**src/rtl/rr_arbiter_3to8.sv**
```systemverilog
// rr_arbiter_3to8
//   Round-robin arbiter that gives one of 8 requesters exclusive use of a
//   3-to-8 decoded resource. A grant is a 3-bit index plus the matching
//   one-hot vector. The owner keeps the grant until it pulses done or drops
//   its request line. Every grant is followed by at least one idle cycle.
//
//   Optional feature: define RR_ARB_TIMEOUT_EN to enable a hold counter. A
//   grant held for TIMEOUT cycles is then forcibly released, and timeout
//   pulses for one cycle. Without the macro, timeout is constant 0.
//
// Parameters:
//   TIMEOUT    maximum grant hold time in cycles, 1..255
//              (only used with RR_ARB_TIMEOUT_EN)
//
// Ports:
//   clk        rising-edge clock
//   rst_n      asynchronous active-low reset
//   req[7:0]   request lines, bit i = requester i
//   done       single-cycle pulse: the current owner has finished
//   gnt_idx    index of the granted requester (stale when gnt_valid=0)
//   gnt[7:0]   one-hot grant, 1 << gnt_idx while gnt_valid, else 0
//   gnt_valid  a grant is active
//   timeout    one-cycle pulse on a forced release
module rr_arbiter_3to8 #(
  parameter int TIMEOUT = 16
) (
  input  logic       clk,
  input  logic       rst_n,
  input  logic [7:0] req,
  input  logic       done,
  output logic [2:0] gnt_idx,
  output logic [7:0] gnt,
  output logic       gnt_valid,
  output logic       timeout
);

  typedef enum logic {
    IDLE  = 1'b0,
    GRANT = 1'b1
  } state_t;

  state_t     state_reg, state_next;
  logic [2:0] last_reg, last_next;
  logic [2:0] idx_reg, idx_next;
  logic [7:0] gnt_reg, gnt_next;
  logic       valid_reg, valid_next;
  logic       timeout_reg, timeout_next;

  logic [2:0] rot_sel [8];
  logic [7:0] rot_req;
  logic [2:0] pick_off;
  logic [2:0] pick_idx;
  logic       pick_any;
  logic       limit_hit;
  logic       release_now;

  // Reject an out-of-range TIMEOUT when the design is elaborated.
  generate
    if (TIMEOUT < 1 || TIMEOUT > 255) begin : g_timeout_range_check
      $error("rr_arbiter_3to8: TIMEOUT must be in 1..255");
    end
  endgenerate

  // Rotate the request vector so that position 0 holds the requester just
  // after the last winner. A fixed-priority pick on the rotated vector is
  // then a round-robin pick on the original one.
  generate
    for (genvar gi = 0; gi < 8; gi++) begin : g_rotate
      assign rot_sel[gi] = last_reg + 3'(gi + 1);
      assign rot_req[gi] = req[rot_sel[gi]];
    end
  endgenerate

  // Scan downward so that the lowest set rotated position wins.
  always_comb begin
    pick_off = 3'd0;
    for (int k = 7; k >= 0; k--) begin
      if (rot_req[k]) begin
        pick_off = 3'(k);
      end
    end
  end

  assign pick_any = |req;
  assign pick_idx = rot_sel[pick_off];

`ifdef RR_ARB_TIMEOUT_EN
  localparam logic [7:0] HOLD_LIMIT = 8'(TIMEOUT - 1);

  logic [7:0] count_reg, count_next;

  // Reaching TIMEOUT-1 forces release on the next edge, so a grant is
  // visible for exactly TIMEOUT cycles.
  assign limit_hit = (state_reg == GRANT) && (count_reg == HOLD_LIMIT);

  always_comb begin
    count_next = count_reg;
    if (state_reg == IDLE) begin
      if (pick_any) begin
        count_next = 8'd0;
      end
    end else if (!release_now) begin
      count_next = count_reg + 8'd1;
    end
  end

  always_ff @(posedge clk or negedge rst_n) begin
    if (!rst_n) begin
      count_reg <= 8'd0;
    end else begin
      count_reg <= count_next;
    end
  end
`else
  assign limit_hit = 1'b0;
`endif

  // A withdrawn request counts as a release, the same as done.
  assign release_now = done | ~req[idx_reg] | limit_hit;

  always_comb begin
    state_next   = state_reg;
    last_next    = last_reg;
    idx_next     = idx_reg;
    gnt_next     = gnt_reg;
    valid_next   = valid_reg;
    timeout_next = 1'b0;
    case (state_reg)
      IDLE: begin
        // done arriving here is deliberately ignored.
        if (pick_any) begin
          state_next = GRANT;
          idx_next   = pick_idx;
          gnt_next   = 8'b0000_0001 << pick_idx;
          valid_next = 1'b1;
          last_next  = pick_idx;
        end
      end
      GRANT: begin
        // Requests from other lines are not looked at here. They are
        // arbitrated in the idle cycle that follows the release.
        if (release_now) begin
          state_next   = IDLE;
          gnt_next     = 8'h00;
          valid_next   = 1'b0;
          timeout_next = limit_hit;
        end
      end
      default: begin
        state_next = IDLE;
        gnt_next   = 8'h00;
        valid_next = 1'b0;
      end
    endcase
  end

  always_ff @(posedge clk or negedge rst_n) begin
    if (!rst_n) begin
      state_reg   <= IDLE;
      last_reg    <= 3'd7;
      idx_reg     <= 3'd0;
      gnt_reg     <= 8'h00;
      valid_reg   <= 1'b0;
      timeout_reg <= 1'b0;
    end else begin
      state_reg   <= state_next;
      last_reg    <= last_next;
      idx_reg     <= idx_next;
      gnt_reg     <= gnt_next;
      valid_reg   <= valid_next;
      timeout_reg <= timeout_next;
    end
  end

  assign gnt_idx   = idx_reg;
  assign gnt       = gnt_reg;
  assign gnt_valid = valid_reg;
  assign timeout   = timeout_reg;

endmodule

```
**config.mk**
```make
export PLATFORM = asap7
export DESIGN_NAME = rr_arbiter_3to8
export DESIGN_NICKNAME = d
export VERILOG_FILES = /design/src/rtl/rr_arbiter_3to8.sv
export SDC_FILE = /design/constraint.sdc
export NUM_CORES = 1
export LEC_CHECK = 0
export BUFFER_PORTS_ARGS = -buffer_cell BUFx2_ASAP7_75t_R
export CAP_MARGIN = 5
export CELL_PAD_IN_SITES_DETAIL_PLACEMENT = 1
export CELL_PAD_IN_SITES_GLOBAL_PLACEMENT = 2
export CORE_MARGIN = 1
export CORE_UTILIZATION = 40
export CORNER = TC
export CTS_CLUSTER_DIAMETER = 20
export DETAILED_ROUTE_END_ITERATION = 6
export GPL_TIMING_DRIVEN = 0
export PLACE_DENSITY_LB_ADDON = 0.08
export SYNTH_ARGS = -nofsm -noshare
export SYNTH_HDL_FRONTEND = slang
export SYNTH_SLANG_ARGS = --single-unit
```
**constraint.sdc**
```tcl
# times in ps, capacitances in fF
create_clock -name clk -period 610 [get_ports clk]
set_input_delay 61 -clock clk [delete_from_list [all_inputs] [get_ports clk]]
set_output_delay 61 -clock clk [all_outputs]
set_load 5 [all_outputs]
```
# ---- Yosys cells after proc, flatten, opt, wreduce, memory -nomap -nowiden
# Cells that the tools add are included.
dict set report classes {
  bitwise_logic 4
  shift 1
  muxes 38
  n_eq_ne 2
  addsub 7
  reduce_logical 3
  magnitude_cmp 10
}
# cell n
set ops {}
lappend ops {{3-bit by 4-bit < comparator with 1-bit output (second input constant)} 9}
lappend ops {{3-bit 2-to-1 mux} 10}
lappend ops {{1-bit binary-select mux with 3-bit select} 9}
lappend ops {{8-bit 2-to-1 mux} 2}
lappend ops {{8-bit one-hot mux with 2 select lines} 1}
lappend ops {{1-bit 2-to-1 mux} 13}
lappend ops {{3-bit adder (second input constant)} 4}
lappend ops {{3-bit binary-select mux with 3-bit select} 1}
lappend ops {{8-bit OR reduction} 1}
lappend ops {{1-bit by 3-bit left shift with 8-bit output (first input constant)} 1}
lappend ops {{3-bit by 2-bit adder with 3-bit output (second input constant)} 2}
lappend ops {{4-bit >= comparator (second input constant)} 1}
lappend ops {{3-bit inverter with 4-bit output} 1}
lappend ops {{1-bit one-hot mux with 2 select lines} 2}
lappend ops {{2-bit AND reduction} 2}
lappend ops {{3-bit by 1-bit adder with 3-bit output (second input constant)} 1}
lappend ops {{2-bit by 1-bit != test with 1-bit output (second input constant)} 1}
lappend ops {{2-bit != test (second input constant)} 1}
lappend ops {{1-bit inverter} 2}
lappend ops {{1-bit OR} 1}
dict set report totals {
  out_inout_bits 13
  wordCells 70
  in_bits 11
  register_bits 16
}

# ---- Longest topological paths before layout
# Gate-level depths: netlist of run 1.
dict set report logic_depth {
  depth_word 17
  mapped_depth 10
  depth_no_buf 9
}

# ---- Least setup slack after synthesis of run 1
# OpenSTA, ideal clock, no wires.
dict set report synth_timing {
  path_kind {register -> register}
  from {register last_reg[0]}
  to {register gnt_reg[0] (netlist: gnt[0])}
  t_arrival_ps 372.5
  synth_period_minus_slack_ps 394.9
  setup_time_ps 22.4
  path_stages_with_launch 11
  setup_slack_ps 215.1
  n_path_buf 1
  cell_sequence {DFFASRHQNx1 BUFx6f NAND2x1 OA21x2 AOI211x1 OR4x1 OA211x2 OR2x2 MAJx2 XOR2x2 AO32x1}
}
dict set report synth_between {
  elab_chain_len 17
}
# element line_no
set synth_rtl {}
lappend synth_rtl {{from (decl)} 43} ;# logic [2:0] last_reg, last_next;
lappend synth_rtl {{from (signal assigned)} 167} ;# last_reg <= last_next;
lappend synth_rtl {{3-bit adder or 1-bit binary-select mux with 3-bit select (tied branches)} {69, 70}}
lappend synth_rtl {{1-bit binary-select mux with 3-bit select or 1-bit 2-to-1 mux (tied branches)} 70} ;# assign rot_req[gi] = req[rot_sel[gi]];
lappend synth_rtl {{1-bit 2-to-1 mux (implied by the code) or 3-bit 2-to-1 mux (tied branches)} {70, 78}}
lappend synth_rtl {{3-bit 2-to-1 mux (7 in a row)} 78} ;# if (rot_req[k]) begin
lappend synth_rtl {{3-bit inverter with 4-bit output (implied by the code)} 85} ;# assign pick_idx = rot_sel[pick_off];
lappend synth_rtl {{3-bit binary-select mux with 3-bit select (*)} 85}
lappend synth_rtl {{3-bit 2-to-1 mux (implied by the code) (*) (2 in a row)} 85}
lappend synth_rtl {{1-bit by 3-bit left shift with 8-bit output (*)} 134} ;# gnt_next = 8'b0000_0001 << pick_idx;
lappend synth_rtl {{8-bit 2-to-1 mux (*)} 131} ;# if (pick_any) begin
lappend synth_rtl {{8-bit one-hot mux with 2 select lines (*)} 128} ;# case (state_reg)
lappend synth_rtl {{to (signal assigned)} 169} ;# gnt_reg <= gnt_next;
lappend synth_rtl {{to (decl)} 45} ;# logic [7:0] gnt_reg, gnt_next;
# Every way passes the cells marked *; elsewhere a longest branch is shown, timed or not. The select of a mux whose other input is x is not followed.
# A chain may end at the register's enable or synchronous reset.

# ---- Worst setup path in the final report of run 1
dict set report layout_timing {
  from {register last_reg[0]}
  to {register gnt_reg[1] (netlist: gnt[1])}
}
# Same word-level chain as after synthesis.

==> results of run 1 <==
-- final timing paths --
path                                                 to  cells after the start  slack (ps)
worst max-delay path                 gnt[1]$_DFFE_PN0P_                     10         186
worst min-delay path             gnt_idx[0]$_DFFE_PN0P_                      1          18
worst max register to register       gnt[1]$_DFFE_PN0P_                     10         186
worst min register to register       gnt[3]$_DFFE_PN0P_                      1          56
max in group asynchronous       last_reg[2]$_DFFE_PN1P_                      1         546
min in group clk                     gnt[3]$_DFFE_PN0P_                      1          56
-- per-stage QoR --
stage | setup slack [ps] | instance area (um^2) | hold WS (ps) | utilization, % | std cells
floorplan | 215.1 | 23.44 | 34.33 | - | 197
global placement | 194.1 | 26.62 | 56.74 | 48.65 | 273
detailed placement | 187.0 | 26.62 | 57.10 | 48.65 | 273
CTS | 184.8 | 27.02 | 18.36 | 49.37 | 277
global route | 172.0 | 27.02 | 18.13 | 49.37 | 277
finish | 185.8 | 27.02 | 18.29 | 49.37 | 277
-- critical path: cells and delay by family, from the launching register on --
family | cells | cell delay [ps]
AO/OA/AOI/OAI | 4 | 125
buffers and inverters | 1 | 35
AND/OR/NAND/NOR | 3 | 89
flip-flops | 1 | 85
XOR/XNOR | 1 | 41
adder cells (fa/ha/maj) | 1 | 32
-- cell families after synthesis --
family	Yosys count	synth area share (%)
fa+ha+maj	1	0.5758
xor+xnor	9	6.398
other cells	2	0.3839
compound gates	60	32.63
flops	16	26.62
simple gates	60	25.34
buf+inv	34	8.061
-- area by class of cell --
class / count / area [um^2] / share of cell area [%]
flip-flops and latches: 16 / 6.065 / 22.45
well taps: 54 / 1.575 / 5.828
multi-input cells: 130 / 14.80 / 54.78
clock buffers: 4 / 0.3937 / 1.457
plain buffers: 8 / 0.6707 / 2.482
tie cells: 17 / 0.7436 / 2.752
inverters: 26 / 1.166 / 4.317
repair buffers: 22 / 1.604 / 5.936
-- cell usage after synthesis, drive strengths merged (2+ instances only) --
cell and count:
OAI21 3, OR5 3, AND2 7, NOR2 8
NOR3 4, INV 26, OA211 20, OA21 9
NAND2 17, AND3 2, AOI211 5, AO32 6
AO21 7, XNOR2 8, DFFASRHQN 16, BUF 8
OR3 10, OAI22 3, AOI21 2, OR2 3
OR4 4
-- per-layer routing --
layer | track usage [%] | wire length [um] | up-vias
M2 | 16.80 | 220 | 1058
M5 | 1.440 | 10 | 0
M3 | 15.88 | 276 | 75
M6 | 0 | 0 | 0
M1 | - | - | 716
M7 | 0 | 0 | -
M4 | 2.113 | 31 | 11
==> summary.md, run 1 <==
| Metric | Value |
|---|---|
| CTS tree | built |
| Initial Utilization | about two fifths |
| Cell breakdown of the critical path | BUFx6f, NAND2x1, OA21x2, AOI211x1, OR4x1, OA211x2, OR2x2, MAJx2, XOR2x2, AO32x1 |
| Core area | approximately 55 um^2 |
| Setup TNS | 0 ps |
| FILL cells | between 400 and 500 |
| Worst Skew | 3.416 ps |
| Overflow after GRT | 0 |
| Vias/cell | roughly 6.7 |
| Gate Count Post-Synth | between 150 and 200 |
| IO Port Bufs | 22 |
| Vias in the first global route | 1,834 |
| Relative slew slack | approximately three quarters |
| Commonest cells after routing, fill and taps aside | 31 x BUFx2, 25 x INVx1, 20 x OA211x2, 17 x NAND2x1 |
| Slew Viols, Final | 0 |
| H-tree Lvls | 1 |
| Post-CTS Hold Fix Bufs | 0 |
| Critical path origin | last_reg[0]$_DFFE_PN1P_ |
| DIE WIDTH | 9.547 um |
| Worst setup EP type | register |
| Synthesized flop and latch total | 16 |
| Clk slew on worst S/H paths | 30 ps |
| Setup bufs post-CTS | 0 |
| GP Congestion | about 0.56 |
| Drt pass-1 iters | 3 |
| Synth area leaders | DFFASRHQNx1 27%, OA211x2 10%, NAND2x1 6.5% |
| Status | complete, no violations |
| Max reg flops | 8 |
| Antenna-violating nets left | 0 |
| Final Setup Violations | 0 |
| Row count | 27 |
| Leading area contributor after synthesis | DFFASRHQNx1 |
| Top_reg_cell synth | DFFASRHQNx1 |
| Seq/Total Area, Yosys | about a quarter |
| Root buffer cell | BUFx2 |
| Minimum clock period after layout | 424.2 ps |
| Die ar. | approximately 90 um^2 |
| Nets | 235 |
| Fmax | 2357 MHz |
| RSZ-0062 raised after global routing | no |
| Area growth, synth to finish | 18.55% |
| Antenna cells | 0 |
| Worst Hold Class | input port to async pin |
| CTS max path bufs | 2 |
| Syn_area_per_cell | 0.1252 um^2 |
| Total I/O pin count | 24 |
| Crit Path Class | register to register |
| Tcrit/Tclk final | between 60% and 70% |
| Worst-path maximum fanout | 10 |
| Most common cell after layout, fill and taps aside | BUFx2 |
| Synth warn | 1 |
| Wire per inst | 1.942 um |
| Crit path max-delay cell type | DFFASRHQNx1 |
| Final WL | 538 um |
| Clock tree sinks | 16 |
| Proportion of layout cells with a drive suffix above 1 | just under 40% |
| Netlist cell types | 36 |
| Count of cells resized by post-cts repair | 0 |
| Crit path launch type | register |
| Worst path arrival time | around 450 ps |
| Synthesized cell area | roughly 23 um^2 |
| Largest net degree at the start of global routing | 17 |
| Hold Vio Cnt, Final | 0 |
| DR DRC count | 0 |
| Die Y | roughly 9.5 um |
| Later-pin clock latency in the skew report | 44 ps |
| GRT Total Usage | around 7.5% |
| Max-cap violations | 0 |
| First-pass GRT wire length | about 870 um |
| Worst R2R Start | last_reg[0]$_DFFE_PN1P_ |
| Top cell type's share of synthesized area | a little over a quarter |
| FFs w/ async S/R, synth | 100.0% |
| Detailed Route Iter0 Violations | 47 |
| WP data required | 641 ps |
| Via count | about 1.9k |
| Num CTS Buffers | 3 |
| CP peak stage delay | 85 ps |
| Worst-Margin Slew | between 70 and 80 ps |
| Post-DP HPWL | about 450 um |
Power of run 1 is not shown: default switching activity piles up to over one toggle a cycle in this logic, so the estimate is an artifact.
==> inputs of run 2 (changes only) <==
--- a/config.mk
+++ b/config.mk
@@ -10,7 +10,7 @@
 export CELL_PAD_IN_SITES_DETAIL_PLACEMENT = 1
 export CELL_PAD_IN_SITES_GLOBAL_PLACEMENT = 2
 export CORE_MARGIN = 1
-export CORE_UTILIZATION = 40
+export CORE_UTILIZATION = 34
 export CORNER = TC
 export CTS_CLUSTER_DIAMETER = 20
 export DETAILED_ROUTE_END_ITERATION = 6
==> constraint.sdc (replaced) <==
# times in ps, capacitances in fF
create_clock -name clk -period 365 [get_ports clk]
set_input_delay 36.5 -clock clk [delete_from_list [all_inputs] [get_ports clk]]
set_output_delay 36.5 -clock clk [all_outputs]
set_load 5 [all_outputs]
==> summary.md, run 2 (synthesis gave the netlist of run 1 again) <==
| Metric | Value |
|---|---|
| Commonest cells after routing, fill and taps aside | 30 x BUFx2, 24 x INVx1, 20 x OA211x2, 16 x DFFASRHQNx1, 16 x TIEHIx1 |
| Worst path depth | 11 (+1) |
| Worst-path maximum fanout | 6 (-4) |
| Post-DP Area | 26.99 um^2 (+1.4%) |
| Placed insts | 279 (+2.2%) |
| Root buffer cell | BUFx2 |
| Slew Viols, Final | 0 (unchanged) |
| Crit path launch type | register |
| Minimum clock period after layout | 406.5 ps (-17.65 ps) |
| DR WL M3 | 273 um (-1.1%) |
| Final WL | 549 um (+2.0%) |
| Flop2flop setup slack | -42 ps (-227 ps) |
| Row count | 30 (+11%) |
| Worst R2R Start | last_reg[0]$_DFFE_PN1P_ |
| First-pass GRT wire length | 890 um (+2.3%) |
| Fin util | 42.89% (-6.5 points) |
| Antenna-violating nets left | 0 (unchanged) |
| Vias in the first global route | 1,847 (+0.71%) |
| Crit path max-delay cell type | DFFASRHQNx1 |
| Proportion of layout cells with a drive suffix above 1 | 42.86% (+3.8 points) |
| Num CTS Buffers | 3 (unchanged) |
| Status | finished with violations |
| Worst path arrival time | 436 ps (-19 ps) |
| CP endpoint | gnt[2]$_DFFE_PN0P_ |
| Total I/O pin count | 24 (unchanged) |
| WP data required | 394 ps (-246 ps) |
| IO Port Bufs | 22 (unchanged) |
| Area growth, synth to finish | 24.31% |
| Top Layer Used | M5 |
| H-tree Lvls | 1 (unchanged) |
| Worst flop-to-flop path endpoint | gnt[2]$_DFFE_PN0P_ |
| Failing checks | setup timing |
| Worst Path Buf+Inv | 2 (+1) |
| Overflow after GRT | 0 (unchanged) |
| Core area | 66.05 um^2 (+21%) |
| Top delay family on crit path | compound AO/OA/AOI/OAI gates |
| Max-cap violations | 0 (unchanged) |
| GP Congestion | 0.5511 (-1.9%) |
| Via count | 1,922 (+3.3%) |
| CP peak stage delay | 64 ps (-21 ps) |
| Die Y | 10.19 um (+6.7%) |
| Worst Skew | 3.745 ps (+0.3293 ps) |
| Wire per inst | 1.887 um (-2.9%) |
| Detailed Route Iter0 Violations | 33 (-30%) |
| Later-pin clock latency in the skew report | 44 ps (about the same) |
| Worst setup EP type | register |
| Most common cell after layout, fill and taps aside | BUFx2 |
| Drt pass-1 iters | 3 (unchanged) |
| Worst Hold Class | input port to async pin |
| Layout Cells excl Fill | 291 (+5.1%) |
| Post-route setup slack | -41.55 ps (-227.4 ps) |
| Wire length on M4 | 39 um (+26%) |
| Hold Vio Cnt, Final | 0 (unchanged) |
| Relative slew slack | 75.18% (-0.95 points) |
| Final Setup Violations | 13 (+13) |
| Die ar. | 103.8 um^2 (+14%) |
| Worst-Margin Slew | 79.42 ps (+3.050 ps) |
| CTS max path bufs | 2 (unchanged) |
| Initial Utilization | 34.50% (-7.1 points) |
| Hold Slack | 9.468 ps (-8.826 ps) |
| Tcrit/Tclk final | 111.4% (+42 points) |
| R2R depth | 11 (+1) |
| Antenna cells | 0 (unchanged) |
| GRT Total Usage | 6.738% (-0.79 points) |
| Max reg flops | 8 (unchanged) |
| RSZ-0062 raised after global routing | yes |
| Clock tree sinks | 16 (unchanged) |
| DR DRC count | 0 (unchanged) |
| Nets | 243 (+3.4%) |
| Wire length on M2 | 225 um (+2.3%) |
| Final Instance Area | 28.33 um^2 (+4.9%) |
| CTS tree | built |
| Critical path origin | last_reg[0]$_DFFE_PN1P_ |
| Clk slew on worst S/H paths | 29 ps (about the same) |
| Largest net degree at the start of global routing | 17 (unchanged) |
| DIE WIDTH | 10.19 um (+6.7%) |
| Vias/cell | 6.605 (-1.6%) |
| Crit Path Class | register to register |
| Post-DP HPWL | 450.9 um (+1.1%) |
| Fmax | 2460 MHz (+4.3%) |
| Cell breakdown of the critical path | BUFx6f, BUFx12f, NAND2x2, OA21x2, AOI211x1, OR4x1, OA211x2, OR2x2, MAJx2, XOR2x2, AO32x1 |
==> run 2: what timing repair did <==
action	4_1_cts	5_1_grt
hold buffers	1	0
setup buffers	4	2
endpoints found under the setup margin	14	14
endpoints found under the hold margin	13	0
pin swaps	5	9
gates resized for setup	3	1
gates cloned	1	0
==> run 2: per-layer routing <==
layer	track usage [%]	vias up
M3	13.65	93
M6	0	0
M4	1.895	16
M2	16.10	1081
M5	0.8816	0
M7	0	-
M1	-	732
==> run 2: worst min path at each step <==
stage	from	slack (ps)	to
floorplan	rst_n	10	last_reg[0]$_DFFE_PN1P_
global placement	rst_n	47	gnt_valid$_DFFE_PN0P_
detailed placement	rst_n	49	gnt_valid$_DFFE_PN0P_
CTS	rst_n	10	gnt_valid$_DFFE_PN0P_
global route	rst_n	10	gnt_valid$_DFFE_PN0P_
finish	rst_n	9	gnt_idx[0]$_DFFE_PN0P_
==> run 2: metrics by stage <==
stage,setup WS (ps),TNS [ps]
2_1_floorplan,-25.09,-219.6
3_3_place_gp,-49.92,-540.6
3_5_place_dp,-54.55,-601.0
4_1_cts,-41.09,-441.8
5_1_grt,-51.66,-609.1
6_report,-41.55,-470.5
==> run 2: layout make-up <==
| type | count | area (um^2) |
|---|---|---|
| fill | 458 | 37.72 |
| multi-input combinational | 130 | 14.97 |
| sequential | 16 | 6.065 |
| timing repair buffer | 30 | 2.406 |
| tap | 60 | 1.750 |
| inverter | 26 | 1.181 |
| buffer | 8 | 0.8165 |
| tie | 17 | 0.7436 |
| clock buffer | 4 | 0.3937 |
Power of run 2 is left out for the same reason.
==> inputs of run 3 (changes only) <==
--- a/config.mk
+++ b/config.mk
@@ -9,13 +9,14 @@
 export CAP_MARGIN = 5
 export CELL_PAD_IN_SITES_DETAIL_PLACEMENT = 1
 export CELL_PAD_IN_SITES_GLOBAL_PLACEMENT = 2
-export CORE_MARGIN = 1
+export CORE_MARGIN = 0.75
 export CORE_UTILIZATION = 34
 export CORNER = TC
 export CTS_CLUSTER_DIAMETER = 20
 export DETAILED_ROUTE_END_ITERATION = 6
 export GPL_TIMING_DRIVEN = 0
 export PLACE_DENSITY_LB_ADDON = 0.08
+export SETUP_SLACK_MARGIN = 20.0
 export SYNTH_ARGS = -nofsm -noshare
 export SYNTH_HDL_FRONTEND = slang
 export SYNTH_SLANG_ARGS = --single-unit
==> summary.md, run 3 (synthesis gave the netlist of run 1 again) <==
| Metric | Value |
|---|---|
| Final WL | 547 um (-0.36%) |
| Worst Skew | 3.719 ps (-0.02647 ps) |
| Core area | 66.05 um^2 (unchanged) |
| Critical path origin | last_reg[0]$_DFFE_PN1P_ |
| Commonest cells after routing, fill and taps aside | 30 x BUFx2, 24 x INVx1, 20 x OA211x2, 16 x DFFASRHQNx1, 16 x TIEHIx1 |
| Proportion of layout cells with a drive suffix above 1 | 43.10% (+0.25 points) |
| DR DRC count | 0 (unchanged) |
| Overflow after GRT | 0 (unchanged) |
| Post-route setup slack | -41.60 ps (-0.05090 ps) |
| Total I/O pin count | 24 (unchanged) |
| Slew Viols, Final | 0 (unchanged) |
| Failing checks | setup timing |
| Relative slew slack | 76.69% (+1.5 points) |
| First-pass GRT wire length | 849 um (-4.6%) |
| IO Port Bufs | 22 (unchanged) |
| Fmax | 2459 MHz (about the same) |
| Max reg flops | 8 (unchanged) |
| RSZ-0062 raised after global routing | yes |
| Worst R2R Start | last_reg[0]$_DFFE_PN1P_ |
| CTS tree | built |
| Root buffer cell | BUFx2 |
| Num CTS Buffers | 3 (unchanged) |
| Most common cell after layout, fill and taps aside | BUFx2 |
| GP Congestion | 0.5563 (+0.94%) |
| Status | finished with violations |
| Post-DP HPWL | 443.6 um (-1.6%) |
| Crit Path Class | register to register |
| Largest net degree at the start of global routing | 17 (unchanged) |
| Tcrit/Tclk final | 111.4% (about the same) |
| Vias in the first global route | 1,831 (-0.87%) |
| Wire per inst | 1.873 um (-0.71%) |
| Minimum clock period after layout | 406.6 ps (+0.05090 ps) |
| Via count | 1,934 (+0.62%) |
| Final Setup Violations | 14 (+1) |
| Worst path arrival time | 432 ps (-4 ps) |
| Worst-Margin Slew | 74.59 ps (-4.823 ps) |
| Antenna-violating nets left | 0 (unchanged) |
| Crit path launch type | register |
| Initial Utilization | 34.50% (unchanged) |
| Hold Vio Cnt, Final | 0 (unchanged) |
| DIE WIDTH | 9.686 um (-4.9%) |
| Drt pass-1 iters | 2 (-1) |
| WP data required | 390 ps (-4 ps) |
| Area growth, synth to finish | 24.76% |
| Clk slew on worst S/H paths | 29 ps (about the same) |
| Die Y | 9.686 um (-4.9%) |
| Nets | 244 (+0.41%) |
| Worst-path maximum fanout | 6 (unchanged) |
| Worst setup EP type | register |
| H-tree Lvls | 1 (unchanged) |
| GRT Total Usage | 7.299% (+0.56 points) |
| Worst Hold Class | input port to async pin |
| Clock tree sinks | 16 (unchanged) |
| Die ar. | 93.82 um^2 (-9.6%) |
| Detailed Route Iter0 Violations | 21 (-36%) |
| Later-pin clock latency in the skew report | 44 ps (about the same) |
| Antenna cells | 0 (unchanged) |
| Vias/cell | 6.623 (+0.28%) |
| Max-cap violations | 0 (unchanged) |
| Row count | 30 (unchanged) |
| CTS max path bufs | 2 (unchanged) |
| FILL cells | 453 (-1.1%) |
| Hold Slack | 9.519 ps (+0.05162 ps) |
[run 3: changes by cell type in the layout (fill, tap and decap cells not counted), sizes merged]
cell,change
BUF,+1
[run 3: worst paths after layout]
check	cells past startpoint	end	slack [ps]
setup reg to reg	11	gnt[7]$_DFFE_PN0P_	-42
hold reg to reg	1	gnt_valid$_DFFE_PN0P_	57
hold / removal	2	gnt_idx[0]$_DFFE_PN0P_	10
max in group asynchronous	2	last_reg[0]$_DFFE_PN1P_	309
setup / recovery	11	gnt[7]$_DFFE_PN0P_	-42
min in group clk	4	state_reg$_DFF_PN0_	37
[run 3: timing repair]
item / 4_1_cts / 5_1_grt
resized for setup: 5 / 0
setup buffers: 6 / 1
setup endpoints to repair: 14 / 14
gates cloned: 1 / 0
pin swaps: 6 / 3
endpoints found under the hold margin: 13 / 0
hold buffers: 1 / 0
[run 3: routing by layer]
layer | GRT usage, % | vias up | wire length, um
M6 | 0 | 0 | 0
M1 | - | 734 | -
M2 | 16.56 | 1098 | 230
M3 | 15.30 | 86 | 274
M5 | 1.176 | 0 | 11
M7 | 0 | - | 0
M4 | 2.074 | 16 | 31
[run 3: stage by stage]
step	setup TNS, ps	instance area [um^2]	util [%]	worst slack (ps)	cells
6_report	-455.7	28.43	43.05	-41.60	292
5_1_grt	-610.1	28.43	43.05	-51.82	292
4_1_cts	-422.1	28.34	42.91	-38.85	291
3_5_place_dp	-586.2	26.99	40.86	-52.91	279
3_3_place_gp	-541.1	26.99	40.86	-49.98	279
2_1_floorplan	-219.6	23.63	-	-25.09	197
[run 3: cell type report]
type	instances	area, um^2	share of cell area [%]
multi-input cells	130	14.97	52.67
flip-flops and latches	16	6.065	21.33
repair buffers	31	2.493	8.769
well taps	60	1.750	6.154
inverters	26	1.196	4.205
plain buffers	8	0.8165	2.872
tie cells	17	0.7436	2.615
clock buffers	4	0.3937	1.385
[run 3: critical path: stages (launching register included)]
cell and delay [ps]:
DFFASRHQNx1 64, BUFx6f 25, BUFx12f 20, NAND2x2 11
OA21x2 25, AOI211x1 35, OR4x1 45, OA211x2 37
OA21x2 33, OR4x1 37, OA31x2 34, OAI22x1 18
Power of run 3 is left out for the same reason.
